This run uses the IHP SG13G2 PDK with a modified .lib file. The gates' delay, capacitance and power values were changed, so the results differ from those of the original IHP SG13G2. The other PDK files (.lef, .gds, wire RC) are unchanged.

<file path="src/rtl/sem_mailbox_pkg.sv">
// Shared constants for the semaphore mailbox between the two cpu instances.
package sem_mailbox_pkg;

  // Word width of the cpu semaphore path.
  localparam int unsigned DATA_WIDTH = 1;

  // Default mailbox depth: a power of two, at least 2.
  localparam int unsigned SEM_DEPTH = 4;

endpackage : sem_mailbox_pkg

</file>
<file path="src/rtl/sem_mem.sv">
// DEPTH x WIDTH register array: synchronous write, asynchronous read, cleared on reset.
module sem_mem #(
  parameter int unsigned WIDTH  = 1,
  parameter int unsigned DEPTH  = 4,
  parameter int unsigned ADDR_W = $clog2(DEPTH)
) (
  input  logic              clk,
  input  logic              rst,
  input  logic              we,
  input  logic [ADDR_W-1:0] waddr,
  input  logic [WIDTH-1:0]  wdata,
  input  logic [ADDR_W-1:0] raddr,
  output logic [WIDTH-1:0]  rdata
);

  logic [WIDTH-1:0] mem [DEPTH];

  // Storage update; reset wipes every entry so no stale word can surface.
  always_ff @(posedge clk or negedge rst) begin
    if (!rst) begin
      for (int i = 0; i < int'(DEPTH); i++) begin
        mem[i] <= '0;
      end
    end else if (we) begin
      mem[waddr] <= wdata;
    end
  end

  assign rdata = mem[raddr];

endmodule : sem_mem

</file>
<file path="src/rtl/sem_mailbox.sv">
// Show-ahead circular FIFO carrying semaphore words from a producer cpu to a consumer cpu.
module sem_mailbox
  import sem_mailbox_pkg::*;
#(
  parameter int unsigned DATA_WIDTH = sem_mailbox_pkg::DATA_WIDTH,
  parameter int unsigned DEPTH      = SEM_DEPTH,
  parameter int unsigned PTR_WIDTH  = $clog2(DEPTH)
) (
  input  logic                 clk,
  input  logic                 rst,
  input  logic [DATA_WIDTH-1:0] wr_data,
  input  logic                 wr_valid,
  output logic                 wr_space,
  output logic [DATA_WIDTH-1:0] rd_data,
  output logic                 rd_valid,
  input  logic                 rd_read,
  output logic [PTR_WIDTH:0]   count,
  output logic                 err_ovf,
  output logic                 err_unf,
  input  logic                 err_clr
);

  localparam int unsigned CNT_W = PTR_WIDTH + 1;

  logic [PTR_WIDTH-1:0] wr_ptr;
  logic [PTR_WIDTH-1:0] rd_ptr;
  logic                 is_full;
  logic                 is_empty;
  logic                 push;
  logic                 pop;

  assign is_full  = (count == CNT_W'(DEPTH));
  assign is_empty = (count == '0);

  // A full mailbox still accepts a word when the head leaves in the same cycle.
  assign pop  = rd_read && !is_empty;
  assign push = wr_valid && (!is_full || pop);

  // Pointer and occupancy tracking.
  always_ff @(posedge clk or negedge rst) begin
    if (!rst) begin
      wr_ptr <= '0;
      rd_ptr <= '0;
      count  <= '0;
    end else begin
      if (push) wr_ptr <= wr_ptr + PTR_WIDTH'(1);
      if (pop)  rd_ptr <= rd_ptr + PTR_WIDTH'(1);
      case ({push, pop})
        2'b10:   count <= count + CNT_W'(1);
        2'b01:   count <= count - CNT_W'(1);
        default: count <= count;
      endcase
    end
  end

  // Sticky error flags; a clear wins over a same-cycle set.
  always_ff @(posedge clk or negedge rst) begin
    if (!rst) begin
      err_ovf <= 1'b0;
      err_unf <= 1'b0;
    end else if (err_clr) begin
      err_ovf <= 1'b0;
      err_unf <= 1'b0;
    end else begin
      if (wr_valid && !push)   err_ovf <= 1'b1;
      if (rd_read && is_empty) err_unf <= 1'b1;
    end
  end

  sem_mem #(
    .WIDTH  (DATA_WIDTH),
    .DEPTH  (DEPTH),
    .ADDR_W (PTR_WIDTH)
  ) u_mem (
    .clk   (clk),
    .rst   (rst),
    .we    (push),
    .waddr (wr_ptr),
    .wdata (wr_data),
    .raddr (rd_ptr),
    .rdata (rd_data)
  );

  assign rd_valid = !is_empty;
  assign wr_space = !is_full;

endmodule : sem_mailbox

</file>
<file path="config.mk">
export PLATFORM = ihp-sg13g2
export DESIGN_NAME = sem_mailbox
export DESIGN_NICKNAME = d
export VERILOG_FILES = /design/src/rtl/sem_mailbox_pkg.sv /design/src/rtl/sem_mem.sv /design/src/rtl/sem_mailbox.sv
export SDC_FILE = /design/constraint.sdc
export NUM_CORES = 1
export LEC_CHECK = 0
export BUFFER_PORTS_ARGS = -buffer_cell sg13g2_buf_2
export CAP_MARGIN = 20
export CELL_PAD_IN_SITES_DETAIL_PLACEMENT = 2
export CELL_PAD_IN_SITES_GLOBAL_PLACEMENT = 2
export CORE_AREA = 18 18 81 84
export CTS_BUF_LIST = sg13g2_buf_8
export CTS_CLUSTER_SIZE = 5
export DETAILED_ROUTE_END_ITERATION = 6
export DIE_AREA = 0 0 99 102
export GPL_TIMING_DRIVEN = 0
export LIB_FILES = /design/modified/sg13g2_stdcell_typ_1p20V_25C.lib
export PLACE_DENSITY = 0.67
export SETUP_SLACK_MARGIN = 0.02
export SLEW_MARGIN = 25
export SYNTH_ARGS = -nofsm -noshare
export SYNTH_HDL_FRONTEND = slang
export SYNTH_HIERARCHICAL = 1
export SYNTH_SLANG_ARGS = --single-unit
export TNS_END_PERCENT = 30
</file>
<file path="constraint.sdc">
create_clock -name clk -period 1.4 [get_ports clk]
set_clock_uncertainty 0.2 [all_clocks]
set_input_delay 0.42 -clock clk [delete_from_list [all_inputs] [get_ports clk]]
set_output_delay 0.42 -clock clk [all_outputs]
set_load 0.005 [all_outputs]
</file>
<file path="ihp-sg13g2_excerpts/config.mk">
# Some lines of ihp-sg13g2/config.mk
# The design's config.mk overrides what is set with ?=.
export DONT_USE_CELLS += \
sg13g2_lgcp_1 \
sg13g2_sighold \
sg13g2_slgcp_1 \
sg13g2_dfrbp_2
export CORE_MARGIN ?= 17.5
export PLACE_DENSITY ?= 0.65
export MIN_ROUTING_LAYER    ?= Metal2
export MAX_ROUTING_LAYER    ?= Metal5
</file>
<file path="ihp-sg13g2_excerpts/tech.lef">
# Some lines of ihp-sg13g2/lef/sg13g2_tech.lef
LAYER Metal2
  TYPE ROUTING ;
  DIRECTION VERTICAL ;
  PITCH 0.48 ;
  WIDTH 0.20 ;
END Metal2
LAYER Metal3
  TYPE ROUTING ;
  DIRECTION HORIZONTAL ;
  PITCH 0.42 ;
  WIDTH 0.20 ;
END Metal3
LAYER Metal4
  TYPE ROUTING ;
  DIRECTION VERTICAL ;
  PITCH 0.48 ;
  WIDTH 0.20 ;
END Metal4
LAYER Metal5
  TYPE ROUTING ;
  DIRECTION HORIZONTAL ;
  PITCH 0.42 ;
  WIDTH 0.20 ;
END Metal5
# Some lines of ihp-sg13g2/lef/sg13g2_stdcell.lef
SITE CoreSite
  CLASS CORE ;
  SIZE 0.48 BY 3.78 ;
END CoreSite
</file>
<file path="ihp-sg13g2_excerpts/setRC.tcl">
# Some lines of ihp-sg13g2/setRC.tcl
# Resistance in kohm and capacitance in pF, per um of wire. Final timing uses extracted values instead.
set_layer_rc -layer Metal2 -resistance 2.53519E-03 -capacitance 1.69121E-04
set_layer_rc -layer Metal3 -resistance 1.54329E-03 -capacitance 1.82832E-04
set_layer_rc -layer Metal4 -resistance 6.31424E-04 -capacitance 1.66454E-04
set_layer_rc -layer Metal5 -resistance 6.84051E-04 -capacitance 8.57431E-05
set_wire_rc -signal -resistance 2.07259E-03 -capacitance 1.73072E-04
set_wire_rc -clock -resistance 2.48603E-03 -capacitance 1.44812E-04
</file>
<file path="ihp-sg13g2_excerpts/modified/cells.lib">
/* Modified .lib (not the original IHP SG13G2 values) */
/* An excerpt, not the whole library; the values are the modified ones that the flow read. Cells:
   for some kinds of gate, the type with the most instances after synthesis (run 1). It also covers
   part of the worst setup path after synthesis (run 1). Delay tables are given for some arcs of
   that path, cut to the rows and columns near its slews and loads. Of an arc's conditions, only
   those that set its delay on the path are kept. The other tables are samples, cut to their first
   index points. Everything else is left out. */
/* /design/modified/sg13g2_stdcell_typ_1p20V_25C.lib (modified) */
library (sg13g2_stdcell_typ_1p20V_25C) {
  delay_model : table_lookup;
  capacitive_load_unit (1,pf);
  leakage_power_unit : "1pW";
  time_unit : "1ns";
  voltage_unit : "1V";
  input_threshold_pct_fall : 50;
  input_threshold_pct_rise : 50;
  nom_voltage : 1.2;
  output_threshold_pct_fall : 50;
  output_threshold_pct_rise : 50;
  slew_lower_threshold_pct_fall : 20;
  slew_lower_threshold_pct_rise : 20;
  slew_upper_threshold_pct_fall : 80;
  slew_upper_threshold_pct_rise : 80;
  power_lut_template (POWER_7x7ds1) {
    variable_1 : input_transition_time;
    variable_2 : total_output_net_capacitance;
  }
  lu_table_template (TIMING_DELAY_7x7ds1) {
    variable_1 : input_net_transition;
    variable_2 : total_output_net_capacitance;
  }
  power_lut_template (passive_POWER_7x1ds1) {
    variable_1 : input_transition_time;
  }
  cell (sg13g2_a21oi_1) {
    area : 9.072;
    cell_leakage_power : 157.978;
    pin (Y) {
      direction : "output";
      function : "!((A1*A2)+B1)";
      max_capacitance : 0.3;
      timing () {
        related_pin : "A1";
        timing_sense : negative_unate;
        timing_type : combinational;
        cell_rise (TIMING_DELAY_7x7ds1) {
          index_1 ("0.0186, 0.0966, 0.174");
          index_2 ("0.001, 0.0234");
          values ( \
            "0.0403428, 0.153685", \
            "0.0624771, 0.181599", \
            "0.0745935, 0.205069" \
          );
        }
      }
    }
    pin (A1) {
      direction : "input";
      capacitance : 0.00382768;
      rise_capacitance : 0.00379212;
      fall_capacitance : 0.00386324;
    }
    pin (A2) {
      direction : "input";
      capacitance : 0.00387285;
      rise_capacitance : 0.00393169;
      fall_capacitance : 0.00381401;
    }
    pin (B1) {
      direction : "input";
      capacitance : 0.00365543;
      rise_capacitance : 0.00374498;
      fall_capacitance : 0.00356589;
    }
  }
  cell (sg13g2_and2_1) {
    area : 9.072;
    cell_leakage_power : 209.167;
    pin (X) {
      direction : "output";
      function : "(A*B)";
      max_capacitance : 0.3;
      timing () {
        related_pin : "A";
        timing_sense : positive_unate;
        timing_type : combinational;
        cell_rise (TIMING_DELAY_7x7ds1) {
          index_1 ("0.0186, 0.0966, 0.174");
          index_2 ("0.001, 0.0234");
          values ( \
            "0.0503861, 0.102662", \
            "0.0748503, 0.127866", \
            "0.0909044, 0.144548" \
          );
        }
      }
    }
    pin (A) {
      direction : "input";
      capacitance : 0.00333075;
      rise_capacitance : 0.00333312;
      fall_capacitance : 0.00332837;
    }
    pin (B) {
      direction : "input";
      capacitance : 0.00332232;
      rise_capacitance : 0.00339224;
      fall_capacitance : 0.00325239;
    }
  }
  cell (sg13g2_buf_16) {
    area : 45.36;
    cell_leakage_power : 2022.67;
    pin (X) {
      direction : "output";
      function : "A";
      max_capacitance : 4.8;
    }
    pin (A) {
      direction : "input";
      capacitance : 0.0165384;
      rise_capacitance : 0.0168157;
      fall_capacitance : 0.0162611;
    }
  }
  cell (sg13g2_buf_8) {
    area : 23.5872;
    pin (X) {
      direction : "output";
      function : "A";
      max_capacitance : 2.4;
      timing () {
        related_pin : "A";
        timing_sense : positive_unate;
        timing_type : combinational;
        cell_rise (TIMING_DELAY_7x7ds1) {
          index_1 ("0.0186, 0.0966");
          index_2 ("0.001, 0.1872");
          values ( \
            "0.0368745, 0.0849493", \
            "0.0618278, 0.110679" \
          );
        }
      }
    }
    pin (A) {
      direction : "input";
      capacitance : 0.00830881;
      rise_capacitance : 0.00844758;
      fall_capacitance : 0.00817004;
    }
  }
  cell (sg13g2_dfrbpq_1) {
    area : 48.9888;
    cell_leakage_power : 735.143;
    pin (Q) {
      direction : "output";
      function : "IQ";
      max_capacitance : 0.3;
      timing () {
        related_pin : "CLK";
        timing_sense : non_unate;
        timing_type : rising_edge;
        cell_rise (TIMING_DELAY_7x7ds1) {
          index_1 ("0.0186, 0.0966");
          index_2 ("0.001, 0.0234");
          values ( \
            "0.161001, 0.228203", \
            "0.199699, 0.267493" \
          );
        }
      }
    }
    pin (CLK) {
      direction : "input";
      capacitance : 0.00243732;
      rise_capacitance : 0.00261303;
      fall_capacitance : 0.00223232;
      internal_power () {
        rise_power (passive_POWER_7x1ds1) {
          index_1 ("0.0186, 0.0966, 0.174");
          values ( \
            "0.0104945, 0.0101275, 0.0101526" \
          );
        }
      }
    }
    pin (D) {
      direction : "input";
      capacitance : 0.00124927;
      rise_capacitance : 0.00124039;
      fall_capacitance : 0.00125815;
    }
    pin (RESET_B) {
      direction : "input";
      capacitance : 0.00447626;
      rise_capacitance : 0.004485;
      fall_capacitance : 0.00446897;
    }
    ff (IQ,IQN) {
      clear : "RESET_B'";
      clocked_on : "CLK";
      next_state : "D";
    }
  }
  cell (sg13g2_inv_1) {
    area : 5.4432;
    cell_leakage_power : 51.0326;
    pin (Y) {
      direction : "output";
      function : "!(A)";
      max_capacitance : 0.3;
    }
    pin (A) {
      direction : "input";
      capacitance : 0.00278143;
      rise_capacitance : 0.00283162;
      fall_capacitance : 0.00273124;
    }
  }
  cell (sg13g2_inv_4) {
    area : 10.8864;
    pin (Y) {
      direction : "output";
      function : "!(A)";
      max_capacitance : 1.2;
      timing () {
        related_pin : "A";
        timing_sense : negative_unate;
        timing_type : combinational;
        cell_fall (TIMING_DELAY_7x7ds1) {
          index_1 ("0.0186, 0.0966");
          index_2 ("0.001, 0.0936");
          values ( \
            "0.0159393, 0.070672", \
            "0.0313407, 0.115323" \
          );
        }
      }
    }
    pin (A) {
      direction : "input";
      capacitance : 0.0108845;
      rise_capacitance : 0.0110796;
      fall_capacitance : 0.0106892;
    }
  }
  cell (sg13g2_mux2_1) {
    area : 18.144;
    cell_leakage_power : 293.143;
    pin (X) {
      direction : "output";
      function : "(!S*A0)+(S*A1)";
      max_capacitance : 0.3;
      timing () {
        related_pin : "S";
        timing_sense : negative_unate;
        timing_type : combinational;
        when : "(A0 * !A1)";
        cell_fall (TIMING_DELAY_7x7ds1) {
          index_1 ("0.0186, 0.0966, 0.174");
          index_2 ("0.001, 0.0234");
          values ( \
            "0.124746, 0.184216", \
            "0.154793, 0.214197", \
            "0.173939, 0.233238" \
          );
        }
      }
      internal_power () {
        related_pin : "S";
        rise_power (POWER_7x7ds1) {
          index_1 ("0.0186, 0.0966, 0.174");
          index_2 ("0.001, 0.0234");
          values ( \
            "0.0108014, 0.0112543", \
            "0.0106927, 0.0111226", \
            "0.0106555, 0.0110012" \
          );
        }
      }
    }
    pin (A0) {
      direction : "input";
      capacitance : 0.0030308;
      rise_capacitance : 0.00307708;
      fall_capacitance : 0.00298451;
    }
    pin (A1) {
      direction : "input";
      capacitance : 0.00314422;
      rise_capacitance : 0.00319032;
      fall_capacitance : 0.00309813;
    }
    pin (S) {
      direction : "input";
      capacitance : 0.00550484;
      rise_capacitance : 0.00555528;
      fall_capacitance : 0.00545439;
    }
  }
  cell (sg13g2_nand2b_1) {
    area : 9.072;
    pin (Y) {
      direction : "output";
      function : "!(!A_N*B)";
      max_capacitance : 0.3;
      timing () {
        related_pin : "A_N";
        timing_sense : positive_unate;
        timing_type : combinational;
        cell_rise (TIMING_DELAY_7x7ds1) {
          index_1 ("0.0186, 0.0966, 0.174");
          index_2 ("0.001, 0.0234, 0.039");
          values ( \
            "0.0354211, 0.0799428, 0.109537", \
            "0.0580999, 0.10301, 0.132731", \
            "0.072403, 0.117724, 0.147398" \
          );
        }
      }
    }
    pin (A_N) {
      direction : "input";
      capacitance : 0.00208523;
      rise_capacitance : 0.00211305;
      fall_capacitance : 0.0020574;
    }
    pin (B) {
      direction : "input";
      capacitance : 0.00281359;
      rise_capacitance : 0.00292365;
      fall_capacitance : 0.00270355;
    }
  }
  cell (sg13g2_nand3_1) {
    area : 9.072;
    cell_leakage_power : 104.622;
    pin (Y) {
      direction : "output";
      function : "!(A*B*C)";
      max_capacitance : 0.3;
    }
    pin (A) {
      direction : "input";
      capacitance : 0.00267819;
      rise_capacitance : 0.00271164;
      fall_capacitance : 0.00264473;
    }
    pin (B) {
      direction : "input";
      capacitance : 0.00279883;
      rise_capacitance : 0.00289687;
      fall_capacitance : 0.00270079;
    }
    pin (C) {
      direction : "input";
      capacitance : 0.00277063;
      rise_capacitance : 0.00288323;
      fall_capacitance : 0.00265802;
    }
  }
  cell (sg13g2_nor2b_1) {
    area : 9.072;
    cell_leakage_power : 216.228;
    pin (Y) {
      direction : "output";
      function : "!(A+!B_N)";
      max_capacitance : 0.3;
    }
    pin (A) {
      direction : "input";
      capacitance : 0.00312812;
      rise_capacitance : 0.0032072;
      fall_capacitance : 0.00304905;
    }
    pin (B_N) {
      direction : "input";
      capacitance : 0.00242455;
      rise_capacitance : 0.00245686;
      fall_capacitance : 0.00239224;
    }
  }
  cell (sg13g2_nor3_2) {
    area : 16.3296;
    pin (Y) {
      direction : "output";
      function : "!(A+B+C)";
      max_capacitance : 0.6;
      timing () {
        related_pin : "B";
        timing_sense : negative_unate;
        timing_type : combinational;
        cell_rise (TIMING_DELAY_7x7ds1) {
          index_1 ("0.0186, 0.0966, 0.174");
          index_2 ("0.001, 0.0468, 0.078");
          values ( \
            "0.0582278, 0.242455, 0.36598", \
            "0.0803192, 0.268639, 0.392652", \
            "0.0934245, 0.292208, 0.416457" \
          );
        }
      }
    }
    pin (A) {
      direction : "input";
      capacitance : 0.00616287;
      rise_capacitance : 0.00609248;
      fall_capacitance : 0.00623325;
    }
    pin (B) {
      direction : "input";
      capacitance : 0.00615443;
      rise_capacitance : 0.00615266;
      fall_capacitance : 0.00615618;
    }
    pin (C) {
      direction : "input";
      capacitance : 0.00596188;
      rise_capacitance : 0.00614517;
      fall_capacitance : 0.00577858;
    }
  }
  cell (sg13g2_o21ai_1) {
    area : 9.072;
    cell_leakage_power : 197.558;
    pin (Y) {
      direction : "output";
      function : "!((A1+A2)*B1)";
      max_capacitance : 0.3;
      timing () {
        related_pin : "A2";
        timing_sense : negative_unate;
        timing_type : combinational;
        cell_fall (TIMING_DELAY_7x7ds1) {
          index_1 ("0.0186, 0.0966, 0.174");
          index_2 ("0.001, 0.0234");
          values ( \
            "0.0310647, 0.105602", \
            "0.0494268, 0.133305", \
            "0.0594643, 0.156145" \
          );
        }
      }
    }
    pin (A1) {
      direction : "input";
      capacitance : 0.00370871;
      rise_capacitance : 0.0038106;
      fall_capacitance : 0.00360681;
    }
    pin (A2) {
      direction : "input";
      capacitance : 0.00367466;
      rise_capacitance : 0.00388029;
      fall_capacitance : 0.00346903;
    }
    pin (B1) {
      direction : "input";
      capacitance : 0.00353059;
      rise_capacitance : 0.00362958;
      fall_capacitance : 0.0034316;
    }
  }
  cell (sg13g2_or3_2) {
    area : 14.5152;
    cell_leakage_power : 272.616;
    pin (X) {
      direction : "output";
      function : "(A+B+C)";
      max_capacitance : 0.6;
      timing () {
        related_pin : "A";
        timing_sense : positive_unate;
        timing_type : combinational;
        cell_rise (TIMING_DELAY_7x7ds1) {
          index_1 ("0.0186, 0.0966");
          index_2 ("0.001, 0.0468, 0.078");
          values ( \
            "0.073724, 0.146645, 0.190132", \
            "0.117063, 0.190683, 0.234045" \
          );
        }
      }
    }
    pin (A) {
      direction : "input";
      capacitance : 0.00294769;
      rise_capacitance : 0.00295714;
      fall_capacitance : 0.00293822;
    }
    pin (B) {
      direction : "input";
      capacitance : 0.00287456;
      rise_capacitance : 0.00291422;
      fall_capacitance : 0.00283489;
    }
    pin (C) {
      direction : "input";
      capacitance : 0.00273225;
      rise_capacitance : 0.0028443;
      fall_capacitance : 0.0026202;
    }
  }
  cell (sg13g2_xnor2_1) {
    area : 14.5152;
    cell_leakage_power : 177.238;
    pin (Y) {
      direction : "output";
      function : "!(A^B)";
      max_capacitance : 0.3;
      timing () {
        related_pin : "A";
        timing_sense : non_unate;
        timing_type : combinational;
        cell_rise (TIMING_DELAY_7x7ds1) {
          index_1 ("0.0186, 0.0966");
          index_2 ("0.001, 0.0234, 0.039");
          values ( \
            "0.056028, 0.192007, 0.284637", \
            "0.0843959, 0.22514, 0.318145" \
          );
        }
      }
      internal_power () {
        related_pin : "B";
        rise_power (POWER_7x7ds1) {
          index_1 ("0.0186, 0.0966, 0.174");
          index_2 ("0.001, 0.0234, 0.039");
          values ( \
            "0.00859103, 0.00855533, 0.00836042", \
            "0.00822687, 0.00839713, 0.00835575", \
            "0.00823289, 0.00841218, 0.0083528" \
          );
        }
      }
    }
    pin (A) {
      direction : "input";
      capacitance : 0.0053407;
      rise_capacitance : 0.00537223;
      fall_capacitance : 0.00530917;
    }
    pin (B) {
      direction : "input";
      capacitance : 0.00483389;
      rise_capacitance : 0.00485413;
      fall_capacitance : 0.00481366;
    }
  }
}
</file>
The following results are with the modified .lib, not the original.
## The excerpt's cells in the synthesized netlist (run 1)

Cells by type:

| cell | count | total area (µm²) |
|---|---|---|
| dfrbpq_1 | 13 | 636.9 |
| mux2_1 | 6 | 108.9 |
| o21ai_1 | 6 | 54.4 |
| xnor2_1 | 5 | 72.6 |
| inv_1 | 5 | 27.2 |
| nor2b_1 | 4 | 36.3 |
| a21oi_1 | 3 | 27.2 |
| and2_1 | 3 | 27.2 |
| nand3_1 | 3 | 27.2 |
| buf_16 | 1 | 45.4 |
| buf_8 | 1 | 23.6 |
| nor3_2 | 1 | 16.3 |
| or3_2 | 1 | 14.5 |
| inv_4 | 1 | 10.9 |
| nand2b_1 | 1 | 9.1 |
| other types (8) | 12 | 166.9 |
| total | 66 | 1,304.6 |

## Cell delays on the worst setup path before layout (run 1)

Ideal clock, no wire load.

| start of the path | value |
|---|---|
| kind | input to register |
| input arrival | 0.4200 ns |

Arc by arc:

| cell | arc | transitions | input slew (ns) | load (pF) | cell delay (ns) |
|---|---|---|---|---|---|
| buf_8 | A->X | rise->rise | 0.0000 | 0.0279 | 0.0378 |
| nand2b_1 | A_N->Y | rise->rise | 0.0175 | 0.0078 | 0.0485 |
| o21ai_1 | A2->Y | rise->fall | 0.0316 | 0.0075 | 0.0564 |
| inv_1 | A->Y | fall->rise | 0.0515 | 0.0197 | 0.0888 |
| inv_4 | A->Y | rise->fall | 0.0889 | 0.0062 | 0.0343 |
| nor3_2 | B->Y | fall->rise | 0.0224 | 0.0056 | 0.0776 |
| mux2_1 | S->X | rise->fall | 0.0705 | 0.0013 | 0.1454 |

| at the end point | value |
|---|---|
| arrival | 0.9089 ns |
| data required time | 1.0760 ns |
| path slack | 0.1671 ns |

The following results are with the modified .lib, not the original.
==> flow_metrics.env, run 1 <==
export IMPL_hold_class="flip-flop to flip-flop"
export IMPL_worstPathRequired_ps=1160
export IMPL_gr_total_overflow=0
export IMPL_grtUsageTotal_pct=3.452
export IMPL_cts_setup_buffers=0
export IMPL_nFillCells=271
export IMPL_yosysUniqueCellTypes=23
export IMPL_finalNonFillerCells=87
export IMPL_setup_viol=0
export IMPL_fin_crit_ps=1328
export IMPL_synthesis_instances=66
export IMPL_multi_input_area_sq_um=546.1
export IMPL_whs_path_depth=2
export IMPL_synth_area_sq_um=1305
export IMPL_tritoncts="built"
export IMPL_status="finished clean"
export IMPL_h_tree_depth=1
export IMPL_max_clock_freq_mhz=753.0
export IMPL_insertedDiodeCount=0
export IMPL_antenna_found_initial=0
export IMPL_final_cell_mix="13 x dfrbpq_1, 13 x buf_2, 6 x o21ai_1, 6 x inv_1, 6 x mux2_1"
export IMPL_reg2reg_from="count[1]$_DFFE_PN0P_"
export IMPL_wirelength_mm=2.276
export IMPL_fin_crit_sh_pct=94.86
export IMPL_cts_inserted_buffers=3
export IMPL_r2r_worst_path_cells=7
export IMPL_min_to="err_ovf$_DFFE_PN0P_"
export IMPL_crit_path_start_kind="input pin"
export IMPL_layout_nets=94
export IMPL_fp_dieH_um=102
export IMPL_crit_fanout=8
export IMPL_gp_congestion=0.4544
export IMPL_worst_pin_slew_ps=162.6
export IMPL_drtPass1Iterations=4
export IMPL_ioPinCount=14
export IMPL_worstSkewPairLatency_ps=80
export IMPL_holdCritStartpoint="err_ovf$_DFFE_PN0P_"
export IMPL_drc_errors=0
export IMPL_peakVddDrop_uv=6887
export IMPL_p_leak_nw=184.2
export IMPL_grt_max_degree=9
export IMPL_rows=17
export IMPL_core_area_sq_um=4010
export IMPL_r2r_end="u_mem/mem[2]$_DFFE_PN0P_"
export IMPL_drive_gt1_share_pct=27.59
export IMPL_ant_nets=0
export IMPL_final_max_slew_viol_count=0
export IMPL_dieArea_sq_um=10100
export IMPL_hold_ws_ps=82.67
export IMPL_synth_fp_nets=72
export IMPL_slew_headroom_pct=93.52
export IMPL_seqCellArea_sq_um=636.9
export IMPL_portBuffers=12
export IMPL_hold_violations=0
export IMPL_dieWidth_um=99
export IMPL_dp_hpwl_mm=1.884
export IMPL_initial_utilization_pct=32.53
export IMPL_synth_warnings=4
export IMPL_max_cap_violations=0
export IMPL_ys_seq_elements=13
export IMPL_cellPowerDensity_nw_per_um2=949.6
export IMPL_fin_ws_ps=72.03
export IMPL_root_buffer="buf_8"
export IMPL_cts_sinks=13
export IMPL_fin_util_pct=38.10
export IMPL_taps=0
export IMPL_rsz0062_at_grt="no"
export IMPL_grt_first_pass_wirelength_mm=3.830
export IMPL_dp_cells=83
export IMPL_path_class="input pin to flip-flop"
export IMPL_crit_path_end_kind="flip-flop"
export IMPL_vias=517
export IMPL_post_synth_cell_area_avg_sq_um=19.77
export IMPL_rrSetupSlack_ps=150
export IMPL_path_clk_slew_ps=20
export IMPL_grt_pass1_vias=578
export IMPL_drt_vias_per_instance=5.943
export IMPL_ys_seq_area_share_pct=48.82
export IMPL_syn2layout_area_growth_pct=17.11
export IMPL_wire_per_inst_um=26.16
export IMPL_worstPathArrival_ps=1090
export IMPL_clockBufferDepth=2
export IMPL_drtIter0Drc=20
export IMPL_drv_fanout=0
export IMPL_pre_cts_slack_ps=-14.80
[per-layer routing]
metal	wire, um	up-vias	track usage [%]
Metal5	0	-	0
Metal4	11	0	0
Metal3	959	4	5.091
Metal2	1305	231	9.121
Metal1	-	282	-
[critical path: stages]
cell and delay [ps]:
buf_8 30, buf_1 110, nand2b_1 80, o21ai_1 70
inv_1 110, inv_4 40, nor3_2 80, mux2_1 150
[flip-flops by register name (all words and copies together) (netlist names)]
name       cells
u_mem/mem      4
count          3
rd_ptr         2
err_unf        1
wr_ptr         2
err_ovf        1
[metrics by stage]
step,total power [W],instance area [sq um],TNS (ps)
floorplan,0.001121,1305,0
global placement,0.001239,1413,0
detailed placement,0.001271,1450,-14.80
CTS,0.001470,1526,0
global route,0.001542,1528,0
finish,0.001451,1528,0
[cells by family (layout without fill, tap and decap cells)]
kind of cell              after synthesis  count (layout)  share of synthesized area (%)
and+or+nand+nor                        20              20                          15.02
AOI/OAI and AO/OA                      11              11                          8.484
buffers and inverters                   9              30                          9.318
muxes                                   8               8                          12.80
xor gates and xnor gates                5               5                          5.563
DFF                                    13              13                          48.82
[synth_stat cells]
master / n / area share [%]
a21oi_1: 3 / 2.1
a221oi_1: 2 / 2.2
and2_1: 3 / 2.1
buf_16: 1 / 3.5
buf_4: 1 / 1.1
buf_8: 1 / 1.8
dfrbpq_1: 13 / 49
inv_1: 5 / 2.1
inv_4: 1 / 0.83
mux2_1: 6 / 8.3
mux2_2: 1 / 1.5
mux4_1: 1 / 2.9
nand2_1: 3 / 1.7
nand2b_1: 1 / 0.70
nand3_1: 3 / 2.1
nand3b_1: 2 / 1.9
nor2_1: 1 / 0.56
nor2b_1: 4 / 2.8
nor3_2: 1 / 1.3
o21ai_1: 6 / 4.2
or2_2: 1 / 0.83
or3_2: 1 / 1.1
xnor2_1: 5 / 5.6
[worst max path at each step]
stage                     slack, ps                 start                  endpoint  depth (start not counted)
after floorplan                 170               rd_read  u_mem/mem[3]$_DFFE_PN0P_                          7
after global placement          120               rd_read  u_mem/mem[3]$_DFFE_PN0P_                          7
after detailed placement        -10               rd_read  u_mem/mem[3]$_DFFE_PN0P_                          8
after CTS                        50  count[1]$_DFFE_PN0P_                  rd_valid                          4
after global routing             30               rd_read  u_mem/mem[3]$_DFFE_PN0P_                          8
final                            70               rd_read  u_mem/mem[3]$_DFFE_PN0P_                          8
[where the power goes]
| part | switching [W] | total (W) | internal [W] |
|---|---|---|---|
| combinational | 0.000178 | 0.000462 | 0.000284 |
| clock | 0.0000828 | 0.000193 | 0.000110 |
| sequential | 0.000101 | 0.000795 | 0.000694 |
| total | 0.000362 | 0.00145 | 0.00109 |
[area by class of cell]
cell class                 instances  share of cell area [%]
clock inverter                     1                  0.3563
timing repair buffer              17                   9.620
inverter                           6                   2.494
sequential                        13                   41.69
clock buffer                       3                   4.632
multi-input combinational         44                   35.75
buffer                             3                   5.463
[repair_timing]
| item | 4_1_cts | 5_1_grt |
|---|---|---|
| resized for setup | 0 | 1 |
| hold buffers | 0 | 0 |
| setup endpoints to repair | 0 | 1 |
Power figures use the tool's default switching activity.
==> run 2: changes to the inputs <==
SETUP_SLACK_MARGIN = 0.15   (was 0.02)
The following results are with the modified .lib, not the original.
==> run 2 against run 1 <==
Total power grew 4.5%. Global-route usage unchanged. Sequential power grew 0.6%. Combinational power increased by 13%. Cell count is 4.6% higher. Hold slack is essentially flat. Setup slack gained 79 ps. Die area unchanged. Critical endpoint is now rd_valid. Largest cell class unchanged. Highest routed layer unchanged.
==> flow_metrics.env, run 2 (synthesis gave the netlist of run 1 again) <==
export IMPL_layout_nets=98
export IMPL_path_clk_slew_ps=20
export IMPL_crit_path_end_kind="primary output"
export IMPL_ioPinCount=14
export IMPL_hold_violations=0
export IMPL_drt_vias_per_instance=5.901
export IMPL_critPathMaxStageDelay_ps=200
export IMPL_drtPass1Iterations=2
export IMPL_vias=537
export IMPL_rows=17
export IMPL_drtIter0Drc=21
export IMPL_cts_inserted_buffers=3
export IMPL_final_cell_mix="12 x buf_2, 11 x dfrbpq_1, 6 x o21ai_1, 6 x mux2_1, 6 x buf_1"
export IMPL_pre_cts_slack_ps=-14.80
export IMPL_hold_class="flip-flop to flip-flop"
export IMPL_placedInstanceArea_sq_um=1450
export IMPL_p_comb_share_pct=34.5
export IMPL_dieWidth_um=99
export IMPL_antenna_found_initial=0
export IMPL_grt_first_pass_wirelength_mm=3.837
export IMPL_dieArea_sq_um=10100
export IMPL_wirelength_mm=2.363
export IMPL_drc_errors=0
export IMPL_fp_dieH_um=102
export IMPL_fin_crit_sh_pct=89.22
export IMPL_dp_hpwl_mm=1.884
export IMPL_reg_largest_list="u_mem/mem x4, count x3"
export IMPL_finalNonFillerCells=91
export IMPL_worstPathRequired_ps=780
export IMPL_max_clock_freq_mhz=800.6
export IMPL_clockPowerShare_pct=12.7
export IMPL_cellPowerDensity_nw_per_um2=939.9
export IMPL_cp_slowest_cell="dfrbpq_2"
export IMPL_wire_per_inst_um=25.97
export IMPL_path_class="flip-flop to primary output"
export IMPL_grt_pass1_vias=580
export IMPL_portBuffers=12
export IMPL_hold_ws_ps=82.57
export IMPL_taps=0
export IMPL_largest_register="u_mem/mem"
export IMPL_grtUsageTotal_pct=3.452
export IMPL_dp_cells=83
export IMPL_ant_nets=0
export IMPL_rsz0062_at_grt="yes"
export IMPL_worst_pin_slew_ps=154.0
export IMPL_p_sw_w=0.0003788
export IMPL_nFillCells=271
export IMPL_cpMostUsedCell="buf_16"
export IMPL_pwr_share_seq_pct=52.8
export IMPL_cts_sinks=13
export IMPL_initial_utilization_pct=32.53
export IMPL_fin_ws_ps=150.9
export IMPL_gr_total_overflow=0
export IMPL_insertedDiodeCount=0
export IMPL_final_max_slew_viol_count=0
export IMPL_peakVddDrop_uv=7802
export IMPL_syn2layout_area_growth_pct=23.64
export IMPL_cts_hold_buf=0
export IMPL_h_tree_depth=1
export IMPL_gp_congestion=0.4544
export IMPL_max_cap_violations=0
export IMPL_cp_cell_sequence="buf_16 -> buf_16 -> or3_2 -> buf_2"
export IMPL_clockBufferDepth=2
export IMPL_fin_area_sq_um=1613
export IMPL_setup_viol=0
export IMPL_p_int_w=0.001137
export IMPL_grt_max_degree=9
export IMPL_largest_register_ffs=4
export IMPL_layout_commonest_cell="buf_2"
export IMPL_tritoncts="built"
export IMPL_slew_headroom_pct=93.86
export IMPL_crit_path_start_kind="flip-flop"
export IMPL_drv_fanout=0
export IMPL_multi_input_area_sq_um=546.1
export IMPL_sw_frac_of_total_pct=24.99
export IMPL_root_buffer="buf_8"
export IMPL_p_leak_nw=180.6
export IMPL_status="finished clean"
export IMPL_core_area_sq_um=4010
export IMPL_crit_fanout=8
export IMPL_worstPathArrival_ps=630
export IMPL_fin_crit_ps=1249
export IMPL_worstSkewPairLatency_ps=80
export IMPL_drive_gt1_share_pct=31.87
export IMPL_seqCellArea_sq_um=640.5
[run 2: changes by cell type in the layout (fill, tap and decap cells not counted)]
cell      delta
dfrbpq_1     -2
buf_4        +2
inv_1        -1
buf_2        -1
inv_2        +1
buf_1        +2
buf_16       +1
dfrbpq_2     +2
[run 2: area by class of cell]
type,instances,share of cell area [%]
Timing Repair Buffer,21,14.06
Clock buffer,3,4.387
Inverter,6,2.475
Sequential cell,13,39.71
Multi-Input combinational cell,44,33.86
Clock inverter,1,0.3375
Buffer,3,5.174
[run 2: final timing paths]
check / startpoint / to / slack [ps] / cells past startpoint
setup / recovery: count[1]$_DFFE_PN0P_ / rd_valid / 150 / 4
hold / removal: err_ovf$_DFFE_PN0P_ / err_ovf$_DFFE_PN0P_ / 80 / 2
setup reg to reg: count[1]$_DFFE_PN0P_ / u_mem/mem[2]$_DFFE_PN0P_ / 250 / 7
hold reg to reg: err_ovf$_DFFE_PN0P_ / err_ovf$_DFFE_PN0P_ / 80 / 2
max in group asynchronous: rst / u_mem/mem[1]$_DFFE_PN0P_ / 530 / 2
min in group asynchronous: rst / count[2]$_DFFE_PN0P_ / 390 / 2
[run 2: per-stage QoR]
step | util (%) | TNS (ps) | total power, W
after floorplan | - | 0 | 0.001121
after global placement | 35.25 | 0 | 0.001239
after detailed placement | 36.15 | -14.80 | 0.001271
after CTS | 38.28 | 0 | 0.001477
after global routing | 40.23 | 0 | 0.001612
final | 40.23 | 0 | 0.001516
[run 2: metal layers]
layer / wire length [um] / part of all wire [%] / global-route usage, %
Metal5: 0 / 0 / 0
Metal3: 958 / 41 / 5.091
Metal2: 1401 / 59 / 9.121
Metal4: 4 / 0.17 / 0
[run 2: what timing repair did]
action,4_1_cts,5_1_grt
setup buffers,0,4
setup endpoints to repair,6,5
resized for setup,5,6
pin swaps,1,2
[run 2: power groups by stage]
stage          Clock, W  Sequential, W  Combinational, W
2_1_floorplan         0       0.000776          0.000345
4_1_cts        0.000199       0.000801          0.000477
3_3_place_gp          0       0.000796          0.000443
5_1_grt        0.000214       0.000818          0.000580
6_report       0.000192       0.000800          0.000524
3_5_place_dp          0       0.000802          0.000470
[run 2: critical path, delay by kind of cell, from the launching register on]
kind	cells	cell delay, ps
DFF	1	200
buffers and inverters	3	150
and+or+nand+nor	1	190
==> run 3: changes to the inputs <==
clock period = 1.24 ns   (was 1.4 ns; I/O delays follow)
The following results are with the modified .lib, not the original.
==> run 3 against run 2 <==
Wire length up 13%. Setup slack worse by 79 ps. Largest power group unchanged. Critical path type unchanged. First-iteration DRC count up 33%.
==> flow_metrics.env, run 3 (synthesis gave the netlist of run 1 again) <==
export IMPL_max_clock_freq_mhz=855.9
export IMPL_whs_path_depth=2
export IMPL_ioPinCount=14
export IMPL_crit_path_end_kind="primary output"
export IMPL_fp_dieH_um=102
export IMPL_r2r_worst_path_cells=7
export IMPL_drtIter0Drc=28
export IMPL_gp_congestion=0.4611
export IMPL_gr_total_overflow=0
export IMPL_dieWidth_um=99
export IMPL_tritoncts="built"
export IMPL_final_max_slew_viol_count=0
export IMPL_grt_max_degree=9
export IMPL_fin_crit_ps=1168
export IMPL_insertedDiodeCount=0
export IMPL_r2r_end="u_mem/mem[1]$_DFFE_PN0P_"
export IMPL_hold_violations=0
export IMPL_largest_register_ffs=4
export IMPL_grt_pass1_vias=647
export IMPL_peakVddDrop_uv=5981
export IMPL_root_buffer="buf_8"
export IMPL_slew_headroom_pct=93.30
export IMPL_portBuffers=12
export IMPL_antenna_found_initial=0
export IMPL_max_cap_violations=0
export IMPL_drt_vias_per_instance=5.452
export IMPL_cp_cell_sequence="buf_16 -> buf_16 -> or3_2 -> buf_2"
export IMPL_cp_slowest_cell="dfrbpq_2"
export IMPL_rsz0062_at_grt="yes"
export IMPL_path_class="flip-flop to primary output"
export IMPL_crit_fanout=4
export IMPL_wirelength_mm=2.676
export IMPL_status="finished clean"
export IMPL_worst_pin_slew_ps=168.1
export IMPL_ant_nets=0
export IMPL_cpMostUsedCell="buf_16"
export IMPL_p_leak_nw=176.2
export IMPL_worstPathArrival_ps=600
export IMPL_final_cell_mix="17 x buf_1, 14 x buf_2, 10 x dfrbpq_1"
export IMPL_fin_crit_sh_pct=94.23
export IMPL_finalNonFillerCells=104
export IMPL_hold_ws_ps=80.56
export IMPL_hold_class="flip-flop to flip-flop"
export IMPL_grtUsageTotal_pct=3.922
export IMPL_dieArea_sq_um=10100
export IMPL_taps=0
export IMPL_reg2reg_from="count[1]$_DFFE_PN0P_"
export IMPL_worstSkewPairLatency_ps=80
export IMPL_fin_ws_ps=71.60
export IMPL_drv_fanout=0
export IMPL_initial_utilization_pct=32.53
export IMPL_setup_tns_ps=0
export IMPL_core_area_sq_um=4010
export IMPL_drc_errors=0
export IMPL_cellPowerDensity_nw_per_um2=1007
export IMPL_holdCritStartpoint="err_ovf$_DFFE_PN0P_"
export IMPL_dp_cells=83
export IMPL_h_tree_depth=1
export IMPL_rows=17
export IMPL_cts_sinks=13
export IMPL_rrSetupSlack_ps=120
export IMPL_routed_wl_metal4_um=8
export IMPL_reg_largest_list="u_mem/mem x4, count x3"
export IMPL_grt_first_pass_wirelength_mm=4.276
export IMPL_pre_cts_slack_ps=-71.39
export IMPL_drtPass1Iterations=3
export IMPL_layout_commonest_cell="buf_1"
export IMPL_cts_inserted_buffers=3
export IMPL_syn2layout_area_growth_pct=36.02
export IMPL_setup_viol=0
export IMPL_metal2_length_mm=1.628
export IMPL_layout_nets=111
export IMPL_worstPathRequired_ps=670
export IMPL_vias=567
export IMPL_wire_per_inst_um=25.73
export IMPL_wl_metal3_mm=1.039
export IMPL_drive_gt1_share_pct=30.77
export IMPL_fin_util_pct=44.25
export IMPL_min_to="err_ovf$_DFFE_PN0P_"
export IMPL_clockBufferDepth=2
export IMPL_critPathMaxStageDelay_ps=200
export IMPL_dp_hpwl_mm=1.823
export IMPL_crit_path_start_kind="flip-flop"
export IMPL_largest_register="u_mem/mem"
export IMPL_path_clk_slew_ps=20
-- run 3: cell type report --
| class | count | area [sq um] |
|---|---|---|
| buffer | 3 | 105.2 |
| clock buffer | 3 | 70.76 |
| clock inverter | 1 | 5.443 |
| fill | 251 | 2235 |
| inverter | 6 | 39.92 |
| multi-input combinational | 44 | 546.1 |
| sequential | 13 | 642.3 |
| timing repair buffer | 34 | 364.7 |
-- run 3: repair_timing --
item                       4_1_cts  5_1_grt
setup endpoints to repair        9       10
gates resized for setup         14        1
setup buffers                   11        6
hold buffers                     0        0
pin swaps                        4        3
-- run 3: how the worst max path moves through the flow --
| stage | start | endpoint | slack, ps | cells after the start |
|---|---|---|---|---|
| floorplan | rd_read | u_mem/mem[2]$_DFFE_PN0P_ | 100 | 6 |
| global placement | rd_read | u_mem/mem[0]$_DFFE_PN0P_ | 50 | 6 |
| detailed placement | rd_read | u_mem/mem[3]$_DFFE_PN0P_ | -70 | 8 |
| CTS | count[1]$_DFFE_PN0P_ | rd_valid | 70 | 4 |
| global route | count[1]$_DFFE_PN0P_ | rd_valid | 40 | 4 |
| finish | count[1]$_DFFE_PN0P_ | rd_valid | 70 | 4 |
-- run 3: metrics by stage --
step,cell area [sq um],power [W]
2_1_floorplan,1328,0.001268
3_3_place_gp,1437,0.001401
3_5_place_dp,1473,0.001434
4_1_cts,1729,0.001762
5_1_grt,1774,0.001903
6_report,1774,0.001786
-- run 3: per-layer routing --
metal | track usage (%) | part of all wire [%] | vias to the layer above
Metal5 | 0 | 0 | -
Metal4 | 0 | 0.30 | 0
Metal3 | 5.537 | 39 | 2
Metal2 | 10.67 | 61 | 249
Metal1 | - | - | 316
-- run 3: worst max-delay path, delay by kind of cell (launching register included) --
kind                   cells  cell delay [ps]
flip-flops                 1              200
AND/OR/NAND/NOR            1              160
buffers and inverters      3              150
-- run 3: where the power goes --
group          switching (W)  internal [W]  total, W
sequential          0.000118      0.000792  0.000910
combinational       0.000253      0.000406  0.000660
clock              0.0000922      0.000124  0.000217
total               0.000464       0.00132   0.00179
